### config.mk
export PLATFORM = asap7
export DESIGN_NAME = signal_demodulation
export DESIGN_NICKNAME = d
export VERILOG_FILES = /design/src/rtl/signal_demodulation.sv
export SDC_FILE = /design/constraint.sdc
export NUM_CORES = 1
export LEC_CHECK = 0
export ABC_AREA = 1
export CAP_MARGIN = 20
export CORE_MARGIN = 1
export CORE_UTILIZATION = 41
export CORNER = BC
export DETAILED_ROUTE_END_ITERATION = 16
export DONT_BUFFER_PORTS = 1
export SETUP_SLACK_MARGIN = 10.0
export SLEW_MARGIN = 20
export SYNTH_ARGS = -nofsm -noshare
export SYNTH_HDL_FRONTEND = slang
export SYNTH_SLANG_ARGS = --single-unit
### constraint.sdc
# times in ps, capacitances in fF
create_clock -name clk -period 410 [get_ports clk]
set_input_delay 82 -clock clk [delete_from_list [all_inputs] [get_ports clk]]
set_output_delay 82 -clock clk [all_outputs]
set_load 10 [all_outputs]
### src/rtl/signal_demodulation.sv
// rtl/signal_demodulation.sv - ASK/FSK/PSK symbol demodulator for offset-binary ADC samples
// Define DEMOD_METRIC_EN to add the dbg_metric and sym_count outputs.
module signal_demodulation #(
    parameter int SYM_LEN = 256,
    parameter int ASK_THR = 8192,
    parameter int FSK_THR = 3,
    parameter int HYST    = 8
) (
    input  logic        clk,
    input  logic        rst_n,
    input  logic [2:0]  key,
    input  logic        sym_sync,
    input  logic [7:0]  adc_data,
    output logic        adc_clk,
    output logic        bit_out,
    output logic        bit_valid,
`ifdef DEMOD_METRIC_EN
    output logic [17:0] dbg_metric,
    output logic [15:0] sym_count,
`endif
    output logic        busy
);
    localparam int CW = $clog2(SYM_LEN);
    localparam logic [2:0] KEY_ASK = 3'b110;
    localparam logic [2:0] KEY_FSK = 3'b101;
    localparam logic [2:0] KEY_PSK = 3'b011;
    localparam logic [CW-1:0]     CNT_LAST  = CW'(SYM_LEN - 1);
    localparam logic [17:0]       ASK_THR_V = 18'(ASK_THR);
    localparam logic [5:0]        FSK_THR_V = 6'(FSK_THR);
    localparam logic signed [8:0] HYST_P    = 9'(HYST);
    localparam logic signed [8:0] HYST_N    = -HYST_P;

    typedef enum logic [1:0] {IDLE, RUN, DUMP} state_t;

    state_t             state_q, state_d;
    logic [7:0]         adc_q, adc_d;
    logic [2:0]         key_q, key_d, mode_q, mode_d;
    logic               sync_q, sync_d, sign_q, sign_d;
    logic [CW-1:0]      cnt_q, cnt_d;
    logic [17:0]        acc_a_q, acc_a_d;
    logic [5:0]         nz_q, nz_d;
    logic signed [17:0] acc_p_q, acc_p_d;
    logic               bit_out_q, bit_out_d, bit_valid_q, bit_valid_d;
`ifdef DEMOD_METRIC_EN
    logic [17:0]        dbg_q, dbg_d;
    logic [15:0]        sym_cnt_q, sym_cnt_d;
`endif

    logic signed [8:0]  s;
    logic [8:0]         abs_s;
    logic signed [17:0] s_ext, psk_term;
    logic               flip, accumulate, restart, decide, clear, dec_bit, key_valid;
    logic [CW-1:0]      cur_cnt;
    logic [17:0]        base_a;
    logic [5:0]         base_nz;
    logic signed [17:0] base_p;

    always_comb begin
        adc_d  = adc_data;
        key_d  = key;
        sync_d = sym_sync;

        s     = $signed({1'b0, adc_q}) - 9'sd128;
        abs_s = s[8] ? -s : s;
        s_ext = {{9{s[8]}}, s};

        // Hysteretic sign tracker; its state deliberately survives symbol boundaries.
        sign_d = sign_q;
        flip   = 1'b0;
        if (!sign_q && (s >= HYST_P)) begin
            sign_d = 1'b1;
            flip   = 1'b1;
        end else if (sign_q && (s <= HYST_N)) begin
            sign_d = 1'b0;
            flip   = 1'b1;
        end

        key_valid = (key_q == KEY_ASK) || (key_q == KEY_FSK) || (key_q == KEY_PSK);

        case (mode_q)
            KEY_ASK: dec_bit = acc_a_q > ASK_THR_V;
            KEY_FSK: dec_bit = nz_q >= FSK_THR_V;
            KEY_PSK: dec_bit = !acc_p_q[17];
            default: dec_bit = 1'b0;
        endcase

        state_d    = state_q;
        mode_d     = mode_q;
        accumulate = 1'b0;
        restart    = 1'b0;
        decide     = 1'b0;
        clear      = 1'b0;
        case (state_q)
            IDLE: begin
                if (key_valid) begin
                    mode_d     = key_q;
                    accumulate = 1'b1;
                    restart    = 1'b1;
                end
            end
            default: begin
                if (key_q != mode_q) begin
                    decide = (state_q == DUMP);
                    if (key_valid) begin
                        mode_d     = key_q;
                        accumulate = 1'b1;
                        restart    = 1'b1;
                    end else begin
                        clear   = 1'b1;
                        state_d = IDLE;
                    end
                end else if ((state_q == DUMP) || (sync_q && (cnt_q == CNT_LAST))) begin
                    decide     = 1'b1;
                    accumulate = 1'b1;
                    restart    = 1'b1;
                end else begin
                    accumulate = 1'b1;
                    restart    = sync_q;
                end
            end
        endcase

        // A restart makes the current sample cnt 0 of a fresh symbol.
        cur_cnt  = restart ? '0 : cnt_q;
        base_a   = restart ? '0 : acc_a_q;
        base_nz  = restart ? '0 : nz_q;
        base_p   = restart ? '0 : acc_p_q;
        psk_term = cur_cnt[CW-1] ? -s_ext : s_ext;

        cnt_d   = cnt_q;
        acc_a_d = acc_a_q;
        nz_d    = nz_q;
        acc_p_d = acc_p_q;
        if (clear) begin
            cnt_d   = '0;
            acc_a_d = '0;
            nz_d    = '0;
            acc_p_d = '0;
        end else if (accumulate) begin
            cnt_d   = cur_cnt + 1'b1;
            acc_a_d = base_a + {9'd0, abs_s};
            nz_d    = (flip && (base_nz != 6'h3f)) ? base_nz + 6'd1 : base_nz;
            acc_p_d = base_p + psk_term;
            state_d = (cur_cnt == CNT_LAST) ? DUMP : RUN;
        end

        bit_valid_d = decide;
        bit_out_d   = decide ? dec_bit : bit_out_q;
`ifdef DEMOD_METRIC_EN
        dbg_d     = dbg_q;
        sym_cnt_d = sym_cnt_q;
        if (decide) begin
            sym_cnt_d = sym_cnt_q + 16'd1;
            case (mode_q)
                KEY_ASK: dbg_d = acc_a_q;
                KEY_FSK: dbg_d = {12'd0, nz_q};
                KEY_PSK: dbg_d = acc_p_q;
                default: dbg_d = '0;
            endcase
        end
`endif
    end

    always_ff @(posedge clk or negedge rst_n) begin
        if (!rst_n) begin
            state_q     <= IDLE;
            adc_q       <= '0;
            key_q       <= '0;
            mode_q      <= '0;
            sync_q      <= 1'b0;
            sign_q      <= 1'b0;
            cnt_q       <= '0;
            acc_a_q     <= '0;
            nz_q        <= '0;
            acc_p_q     <= '0;
            bit_out_q   <= 1'b0;
            bit_valid_q <= 1'b0;
`ifdef DEMOD_METRIC_EN
            dbg_q       <= '0;
            sym_cnt_q   <= '0;
`endif
        end else begin
            state_q     <= state_d;
            adc_q       <= adc_d;
            key_q       <= key_d;
            mode_q      <= mode_d;
            sync_q      <= sync_d;
            sign_q      <= sign_d;
            cnt_q       <= cnt_d;
            acc_a_q     <= acc_a_d;
            nz_q        <= nz_d;
            acc_p_q     <= acc_p_d;
            bit_out_q   <= bit_out_d;
            bit_valid_q <= bit_valid_d;
`ifdef DEMOD_METRIC_EN
            dbg_q       <= dbg_d;
            sym_cnt_q   <= sym_cnt_d;
`endif
        end
    end

    assign adc_clk   = ~clk;
    assign bit_out   = bit_out_q;
    assign bit_valid = bit_valid_q;
    assign busy      = (state_q != IDLE);
`ifdef DEMOD_METRIC_EN
    assign dbg_metric = dbg_q;
    assign sym_count  = sym_cnt_q;
`endif
endmodule

==> results.md, run 1 <==
Global route:
- The largest net degree at the start of global routing is 71.
- The M3 global-route usage is 15.59%.
- The M4 layer usage reported by global route is 1.467%.
- For this run, the total global-route usage over all layers was measured as 7.653%.
- The residual overflow from global routing is 0.
- After global routing, the most crowded layer is M2.
- The global-route wire length before repair is 2600 um.
- The M2 usage is 18.02%.
- The number of global-route vias before repair is 5371.

Yosys:
- Of all flip-flops after synthesis, the portion carrying an async set or reset was 100.0%.
- After synthesis the netlist holds a flip-flop and latch count of 70.
- The top flip-flop cell by instance count after synthesis is DFFASRHQNx1_ASAP7_75t_R.
- Sequential elements use 31.47% of the synthesized area.
- After technology mapping, the gate count stands at 683.
- A synthesized cell averages 0.1235 um2.
- Synthesis instantiated 37 different standard cells from the library.
- The total standard cell area after synthesis is 84.33 um2.
- Ranked by total cell area, the synthesized netlist is headed by DFFASRHQNx1_ASAP7_75t_R (31%), OAI21x1_ASAP7_75t_R (9.3%), NOR2x1_ASAP7_75t_R (9.2%).
- The proportion of netlist area held by the largest area contributor is 31.47%.
- The most common cell in the synthesized netlist is INVx1_ASAP7_75t_R.
- After synthesis, the most frequently instantiated cells are INVx1_ASAP7_75t_R (122), NOR2x1_ASAP7_75t_R (89), DFFASRHQNx1_ASAP7_75t_R (70).
- For this run, the number of Yosys warnings is 1.
- The synthesized design spends more area on one cell type than any other, namely DFFASRHQNx1_ASAP7_75t_R.

Worst hold path:
- The path class of the tightest hold or removal check is input pin to async pin.

Detailed routing:
- The M4 layer wire length in the routed design is 98 um.
- The wire length reported by the detailed router is 1645 um.
- The detailed-route DRC error count is 0.
- The vias per cell is 6.745.
- The total via count in the routed design is 5841.
- Before antenna repair, the detailed router went through 4 iterations.
- The total M3 wirelength after detailed routing is 836 um.
- The average wire per cell in the routed design is 1.900 um.
- The count of antenna-violating nets left after detailed routing is 0.
- For this block, the initial DRC count from the detailed router was 96.
- The M2 routed wirelength after detailed routing is 672 um.

Floorplanning:
- During I/O placement, the number of pins put on the boundary was 18.
- The overall die height is 16.34 um.
- In this run the standard cell core region covers 200.9 um2.
- In this run the core area contains 52 standard-cell rows.
- The total die area is 267.0 um2.
- Measured along the x axis, the die boundary spans 16.34 um.
- The starting utilization of the core area is 41.97%.

Setup path:
- STA classifies the critical path startpoint as a register.
- Of all nets on the critical path, the largest fanout is 15.
- The highest cell delay on the worst timing path is 59 ps.
- On the critical path, the stage with the largest delay is an instance of DFFASRHQNx1_ASAP7_75t_R.
- The critical path goes through XOR2x2 -> NOR3x2 -> NAND2x2 -> INVx4 -> OAI21x1 -> BUFx3 -> NOR2x1 -> OAI21x1 -> NAND2x1 -> INVx1 -> NAND2x1 -> NOR2x1 -> OAI21x1 -> NAND2x2 -> AOI21x1 -> AND2x2 -> OAI21x1.
- For the worst flop-to-flop path, the logic depth is 17.
- The most numerous cell type found on the critical path is OAI21x1_ASAP7_75t_R.
- The arrival time at the worst endpoint is 420 ps.
- The worst setup path is captured at a register.
- By startpoint and endpoint, the worst setup path is classified as register to register.
- The worst endpoint required time is 444 ps.

Clocking:
- TritonCTS built the clock tree.
- At the later pin of the worst-skew pair, clock insertion delay measures 50 ps.
- The clock tree synthesis step divided the H-tree into 3 levels.
- Clock-pin slew was measured on the worst setup and hold paths at 20 ps.
- Once the clock tree was built, the setup fixing pass inserted 0 buffers.
- The clock buffer count from CTS is 9.
- The clock passes through at most 2 buffers.
- The buffer cell driving the clock tree root is BUFx4_ASAP7_75t_R.

Placement:
- The wire-length estimate of the detail-placed layout is 1217 um.
- The weighted congestion reported at the end of routability-driven placement is 0.5571.
- Port buffering added 0 buffers.

Layout:
- Registers take 26.54 um2.
- The count of filler cells inserted in the layout is 1054.
- The final layout contains 773 nets.
- The relative area change from synthesis to final layout is 9.007%.
- The share of final-layout standard cells stronger than drive strength 1 is 17.45%.
- The antenna diode count is 0.
- In the final layout, the multi-input gates occupy 50.74 um2.

STA:
- The peak clock frequency supported by timing is 2587 MHz.
- The final cycle utilization of the critical path is 94.27%.
- The final-layout setup total negative slack is 0 ps.
- The number of endpoints with negative hold slack in the final report is 0.
- In this run the tightest slew margin relative to its limit is 72.94%.
- For the finished layout, the period the worst path requires is 386.5 ps.
- The count of final setup violators is 0.
- The tightest hold path in the finished design has a slack of 15.20 ps.
- The final-report max-slew violation count is 0.
- For the pin with the worst max-slew slack, the measured transition is 86.58 ps.
- On the final layout, the worst clock skew is 4.764 ps.
- Setup repair after global routing could not meet its margin everywhere.

Pwr:
- VDD sags by at most 2.736 mV.
- Power comes to 1069 uW.
- The cell leakage power is 0.04718 uW.
- The power density relative to cell area is 11630 nW/um2.

Flow run:
- The max-capacitance violation count is 0.

Outcome:
- The run finished with clean final reports.
-- metrics by stage --
step | instance area, um2 | utilization, % | worst slack (ps) | std cells
after floorplan | 87.35 | - | 30.92 | 752
after global placement | 89.90 | 44.75 | 32.99 | 849
after detailed placement | 89.90 | 44.75 | 23.85 | 849
after CTS | 91.72 | 45.65 | 18.58 | 865
after global routing | 91.93 | 45.75 | 9.978 | 866
final | 91.93 | 45.75 | 23.51 | 866
-- worst max-delay path: cells and delay by family (launching register included) --
kind,cells,cell delay (ps)
AND/OR/NAND/NOR,8,132
AO/OA/AOI/OAI,5,73
buffers and inverters,3,60
flip-flops,1,59
XOR/XNOR,1,37
-- state kept, by name (all words and copies together) (netlist names), 2 cells and up --
register  flops
mode_q        3
cnt_q         8
acc_p_q      18
acc_a_q      18
nz_q          6
adc_q         8
state_q       2
key_q         3
-- routing by layer --
| layer | share of wire [%] | vias up |
|---|---|---|
| M3 | 51 | 208 |
| M1 | - | 2293 |
| M5 | 2.2 | 0 |
| M4 | 6.0 | 22 |
| M2 | 41 | 3318 |
| M7 | 0 | - |
| M6 | 0 | 0 |
-- placed cells by master, fill, tap and decap left out, drive strengths merged --
| cell type | instances |
|---|---|
| INV | 130 |
| NOR2 | 93 |
| DFFASRHQN | 70 |
| TIEHI | 70 |
| OAI21 | 67 |
| NAND2 | 63 |
| AO21 | 35 |
| AOI21 | 32 |
| XOR2 | 31 |
| AND3 | 24 |
| BUF | 24 |
| OA21 | 20 |
| AND2 | 18 |
| OAI22 | 17 |
| AO32 | 17 |
| OR2 | 11 |
| XNOR2 | 10 |
| NAND3 | 6 |
| AND4 | 4 |
| AND5 | 4 |
| NOR3 | 4 |
| AO22 | 3 |
| OR4 | 2 |
| FA | 2 |
| MAJ | 1 |
| OR3 | 1 |
| OR5 | 1 |
| AO221 | 1 |
| AOI22 | 1 |
-- cell type report --
type	instances	area share (%)
inverter	125	6.027
clock inverter	5	0.4282
sequential	70	28.87
tie	70	3.331
multi-input combinational	468	55.19
tap	104	3.299
timing repair buffer	13	1.301
clock buffer	11	1.554
-- logic make-up after synthesis --
kind of cell | count (synthesis) | share of synthesized area (%)
simple gates | 230 | 25.64
compound gates | 193 | 25.85
buf+inv | 145 | 8.558
flops | 70 | 31.47
xor+xnor | 41 | 7.797
fa+ha+maj | 3 | 0.6397
other cells | 1 | 0.05187
-- report_power, final --
part           internal [uW]  total [uW]  switching [uW]
Sequential               265         313            48.7
Clock                   95.4         214             119
Combinational            223         542             319
Total                    583        1070             486
-- path summary, 6_finish.rpt --
kind / startpoint / end / slack, ps
max: key_q[1] / acc_p_q[15] / 24
min: rst_n / adc_q[5] / 15
max reg2reg: key_q[1] / acc_p_q[15] / 24
min reg2reg: acc_p_q[9] / acc_p_q[9] / 41
max in group asynchronous: rst_n / acc_a_q[17] / 375
min in group clk: key[2] / key_q[2] / 19
-- repair_timing --
| item | 4_1_cts | 5_1_grt |
|---|---|---|
| hold endpoints to repair | 0 | 0 |
| resized for setup | 0 | 2 |
| setup endpoints to repair | 0 | 8 |
| hold buffers | 0 | 0 |
Note: power is estimated with default switching activity, not from simulation.
==> run 2, diff against run 1 <==
--- a/config.mk
+++ b/config.mk
@@ -7,11 +7,14 @@
 export LEC_CHECK = 0
 export ABC_AREA = 1
 export CAP_MARGIN = 20
-export CORE_MARGIN = 1
+export CELL_PAD_IN_SITES_DETAIL_PLACEMENT = 0
+export CELL_PAD_IN_SITES_GLOBAL_PLACEMENT = 1
+export CORE_MARGIN = 3
 export CORE_UTILIZATION = 41
 export CORNER = BC
 export DETAILED_ROUTE_END_ITERATION = 16
 export DONT_BUFFER_PORTS = 1
+export PLACE_DENSITY_LB_ADDON = 0.1
 export SETUP_SLACK_MARGIN = 10.0
 export SLEW_MARGIN = 20
 export SYNTH_ARGS = -nofsm -noshare
==> run 2 against run 1 <==
Net effect: utilization is 0.12 points higher; clock power up 17%; largest power group unchanged; die area grew 55%; critical endpoint is now acc_p_q[17]; sequential power is essentially flat; power is 3.1% higher; design area grew 0.25%; via count fell by 0.10%; fmax about the same; flip-flop and latch count unchanged; non-clock buffer count increased by 1; largest cell class unchanged; critical path depth decreased by 2; sequential share of layout area down 0.073 points.
==> results.md, run 2 (synthesis gave the netlist of run 1 again) <==
Outcome:
- The run finished with clean final reports.

Global route:
- The number of global-route vias before repair came to 5467 (+1.8%).
- The residual overflow from global routing is 0 (unchanged).
- The global-route wire length before repair came to 2747 um (+5.7%).
- The combined global-route utilization of all metal layers came to 5.105% (-2.5 points).
- The largest net degree at the start of global routing is 71 (unchanged).

Pwr:
- The largest vdd supply drop was 2.952 mV (+7.9%).
- The switching power is 486.6 uW (about the same).
- The internal power summed over all cells came to 616.2 uW (+5.7%).
- The sequential cell fraction of total power is 28.3% (-1.0 points).
- The clock network fraction of design power was 22.6% (+2.6 points).
- The cell leakage power is 0.04743 uW (+0.51%).
- The power share of the combinational group is 49.0% (-1.7 points).
- The switching share of power was 44.12% (-1.4 points).
- The power consumption is 1103 uW (+3.1%).
- The power density relative to cell area came to 11970 nW/um2 (+2.9%).

STA:
- The final cycle utilization of the critical path is 94.27% (about the same).
- The final-report max-slew violation count is 0 (unchanged).
- The worst hold slack came to 15.37 ps (+0.1745 ps).
- The number of endpoints with negative hold slack in the final report is 0 (unchanged).
- The count of final setup violators came to 0 (unchanged).
- The peak clock frequency supported by timing is 2587 MHz (about the same).
- Setup repair after global routing left no endpoint under its margin.
- The minimum clock period after layout is 386.5 ps (-0.002200 ps).
- The final-layout setup total negative slack is 0 ps (unchanged).
- The clock skew came to 3.204 ps (-1.561 ps).
- The transition time at the pin with the least slew margin is 120.8 ps (+34.26 ps).
- The worst max-slew margin expressed relative to the limit came to 62.24% (-11 points).

Floorplanning:
- The number of primary I/O pins is 18 (unchanged).
- The die extent in x was 20.34 um (+24%).
- The number of cell rows came to 52 (unchanged).
- The area of the core region is 200.9 um2 (unchanged).
- The total die area came to 413.8 um2 (+55%).
- The starting utilization of the core area is 41.97% (unchanged).
- The overall die height was 20.34 um (+24%).

Detailed routing:
- The total via count in the routed design was 5835 (-0.10%).
- The vias per cell was 6.738 (-0.10%).
- The detailed-route DRC error count came to 0 (unchanged).
- The count of antenna-violating nets left after detailed routing came to 0 (unchanged).
- The number of DRC markers in iteration 0 is 125 (+30%).
- The average wire per cell in the routed design is 1.993 um (+4.9%).
- The wire length reported by the detailed router is 1726 um (+4.9%).
- The detailed-router iteration count before antenna repair is 4 (unchanged).

Clocking:
- The insertion delay of the later-clocked pin in the worst-skew pair is 48 ps (about the same).
- The maximum number of buffers from clock root to sink came to 2 (unchanged).
- The CTS tree is done.
- The maximum level of the CTS H-tree was 3 (unchanged).
- The hold-fix buffer count after cts is 0 (unchanged).
- The tree is rooted in a BUFx4_ASAP7_75t_R.
- The number of setup buffers added after CTS is 0 (unchanged).
- The clock-pin transition on the worst setup and hold timing paths is 19 ps (about the same).
- The clock buffer count from CTS came to 9 (unchanged).

Setup path:
- The arrival time at the worst endpoint is 421 ps (about the same).
- The end point of the critical path is acc_p_q[17].
- The worst setup path is of the register to register kind.
- The worst-case reg-to-reg path depth is 15 (-2).
- The critical path launch point type is a register.
- The largest fanout on the critical path is 20 (+5).
- The most critical setup path has its startpoint at key_q[1].
- The worst endpoint required time is 444 ps (about the same).
- The critical register-to-register path startpoint is key_q[1].
- The minimum setup slack among reg-to-reg paths came to 24 ps (about the same).
- STA classifies the critical path endpoint as a register.
- The worst register-to-register path ends at acc_p_q[17].

Placement:
- The total of buffers placed on input and output ports is 0 (unchanged).
- The number of placed instances with taps included is 850 (+0.12%).
- The half-perimeter wire length after detailed placement is 1315 um (+8.0%).
- The weighted congestion reported at the end of routability-driven placement is 0.5426 (-2.6%).

Layout:
- The antenna diode count is 0 (unchanged).
- The non-filler instance count after layout was 866 (unchanged).
- The number of nets in the layout is 773 (unchanged).
- The library cells used most frequently in the layout, excluding fill and tap cells, are INVx1_ASAP7_75t_R (123), NOR2x1_ASAP7_75t_R (89), DFFASRHQNx1_ASAP7_75t_R (70), TIEHIx1_ASAP7_75t_R (70), OAI21x1_ASAP7_75t_R (67).
- In the final layout, the registers with the most flip-flops are acc_a_q x18, acc_p_q x18.
- Leaving out fill and tap cells, the most frequent cell in the layout is INVx1_ASAP7_75t_R.
- The share of final-layout standard cells stronger than drive strength 1 is 17.19% (-0.26 points).
- Compared with the post-synthesis result, the final layout area differs by 9.284%.

Flow run:
- The max-capacitance violation count is 0 (unchanged).

Worst hold path:
- In this run the worst hold path is classified as input pin to async pin.
## run 2: changes by cell type in the layout (fill, tap and decap cells not counted), sizes merged
cell	change
BUF	+2
INV	-1
NOR2	-1
## run 2: repair_timing
item | in CTS | in global routing
endpoints found under the setup margin | 0 | 6
endpoints found under the hold margin | 0 | 0
gates resized for setup | 0 | 1
## run 2: per-stage QoR
stage / setup WS, ps / instance area (um2) / utilization [%]
floorplan: 30.92 / 87.35 / -
global placement: 28.43 / 89.93 / 44.76
detailed placement: 22.52 / 89.93 / 44.76
CTS: 17.35 / 92.13 / 45.86
global route: 10.67 / 92.16 / 45.87
finish: 23.51 / 92.16 / 45.87
## run 2: final cells by class
class | count | area, um2
fillers | 1101 | 108.8
multi-input cells | 467 | 50.53
flip-flops and latches | 70 | 26.54
inverters | 125 | 5.540
tie cells | 70 | 3.062
well taps | 104 | 3.033
clock buffers | 12 | 1.910
repair buffers | 14 | 1.254
clock inverters | 4 | 0.2916
## run 2: worst max-delay path, stage by stage, from the launching register on
cell and delay [ps]:
DFFASRHQNx1_ASAP7_75t_R 59, XOR2x2_ASAP7_75t_R 37, NOR3x2_ASAP7_75t_R 19, NAND2x2_ASAP7_75t_R 25, INVx4_ASAP7_75t_R 12, NOR2x2_ASAP7_75t_R 28, BUFx4f_ASAP7_75t_R 35, NOR2x1_ASAP7_75t_R 24
XOR2x2_ASAP7_75t_R 35, NAND2x1_ASAP7_75t_R 11, OR2x2_ASAP7_75t_R 20, NOR2x1_ASAP7_75t_R 9, OAI21x1_ASAP7_75t_R 12, NAND2x1_ASAP7_75t_R 11, OAI21x1_ASAP7_75t_R 8, OAI21x1_ASAP7_75t_R 11
## run 2: power by group through the flow
stage	Sequential [uW]	Combinational, uW	Clock, uW
2_1_floorplan	309	499	15.2
3_3_place_gp	319	539	15.2
3_5_place_dp	319	541	15.2
4_1_cts	313	543	253
5_1_grt	315	567	261
6_report	312	541	250
## run 2: worst min path at each step
stage | from | cells after the start | endpoint
finish | rst_n | 0 | acc_p_q[14]
global route | rst_n | 0 | acc_p_q[14]
CTS | rst_n | 0 | acc_p_q[16]
detailed placement | acc_p_q[7] | 1 | acc_p_q[7]
global placement | acc_p_q[9] | 1 | acc_p_q[9]
floorplan | acc_p_q[9] | 1 | acc_p_q[9]
## run 2: per-layer routing
layer,routed length (um),up-vias,global-route usage (%),share of wire (%)
M1,-,2292,-,-
M2,708,3319,11.75,41
M3,860,204,10.34,50
M4,117,20,1.268,6.8
M5,39,0,1.346,2.3
M6,0,0,0,0
M7,0,-,0,0
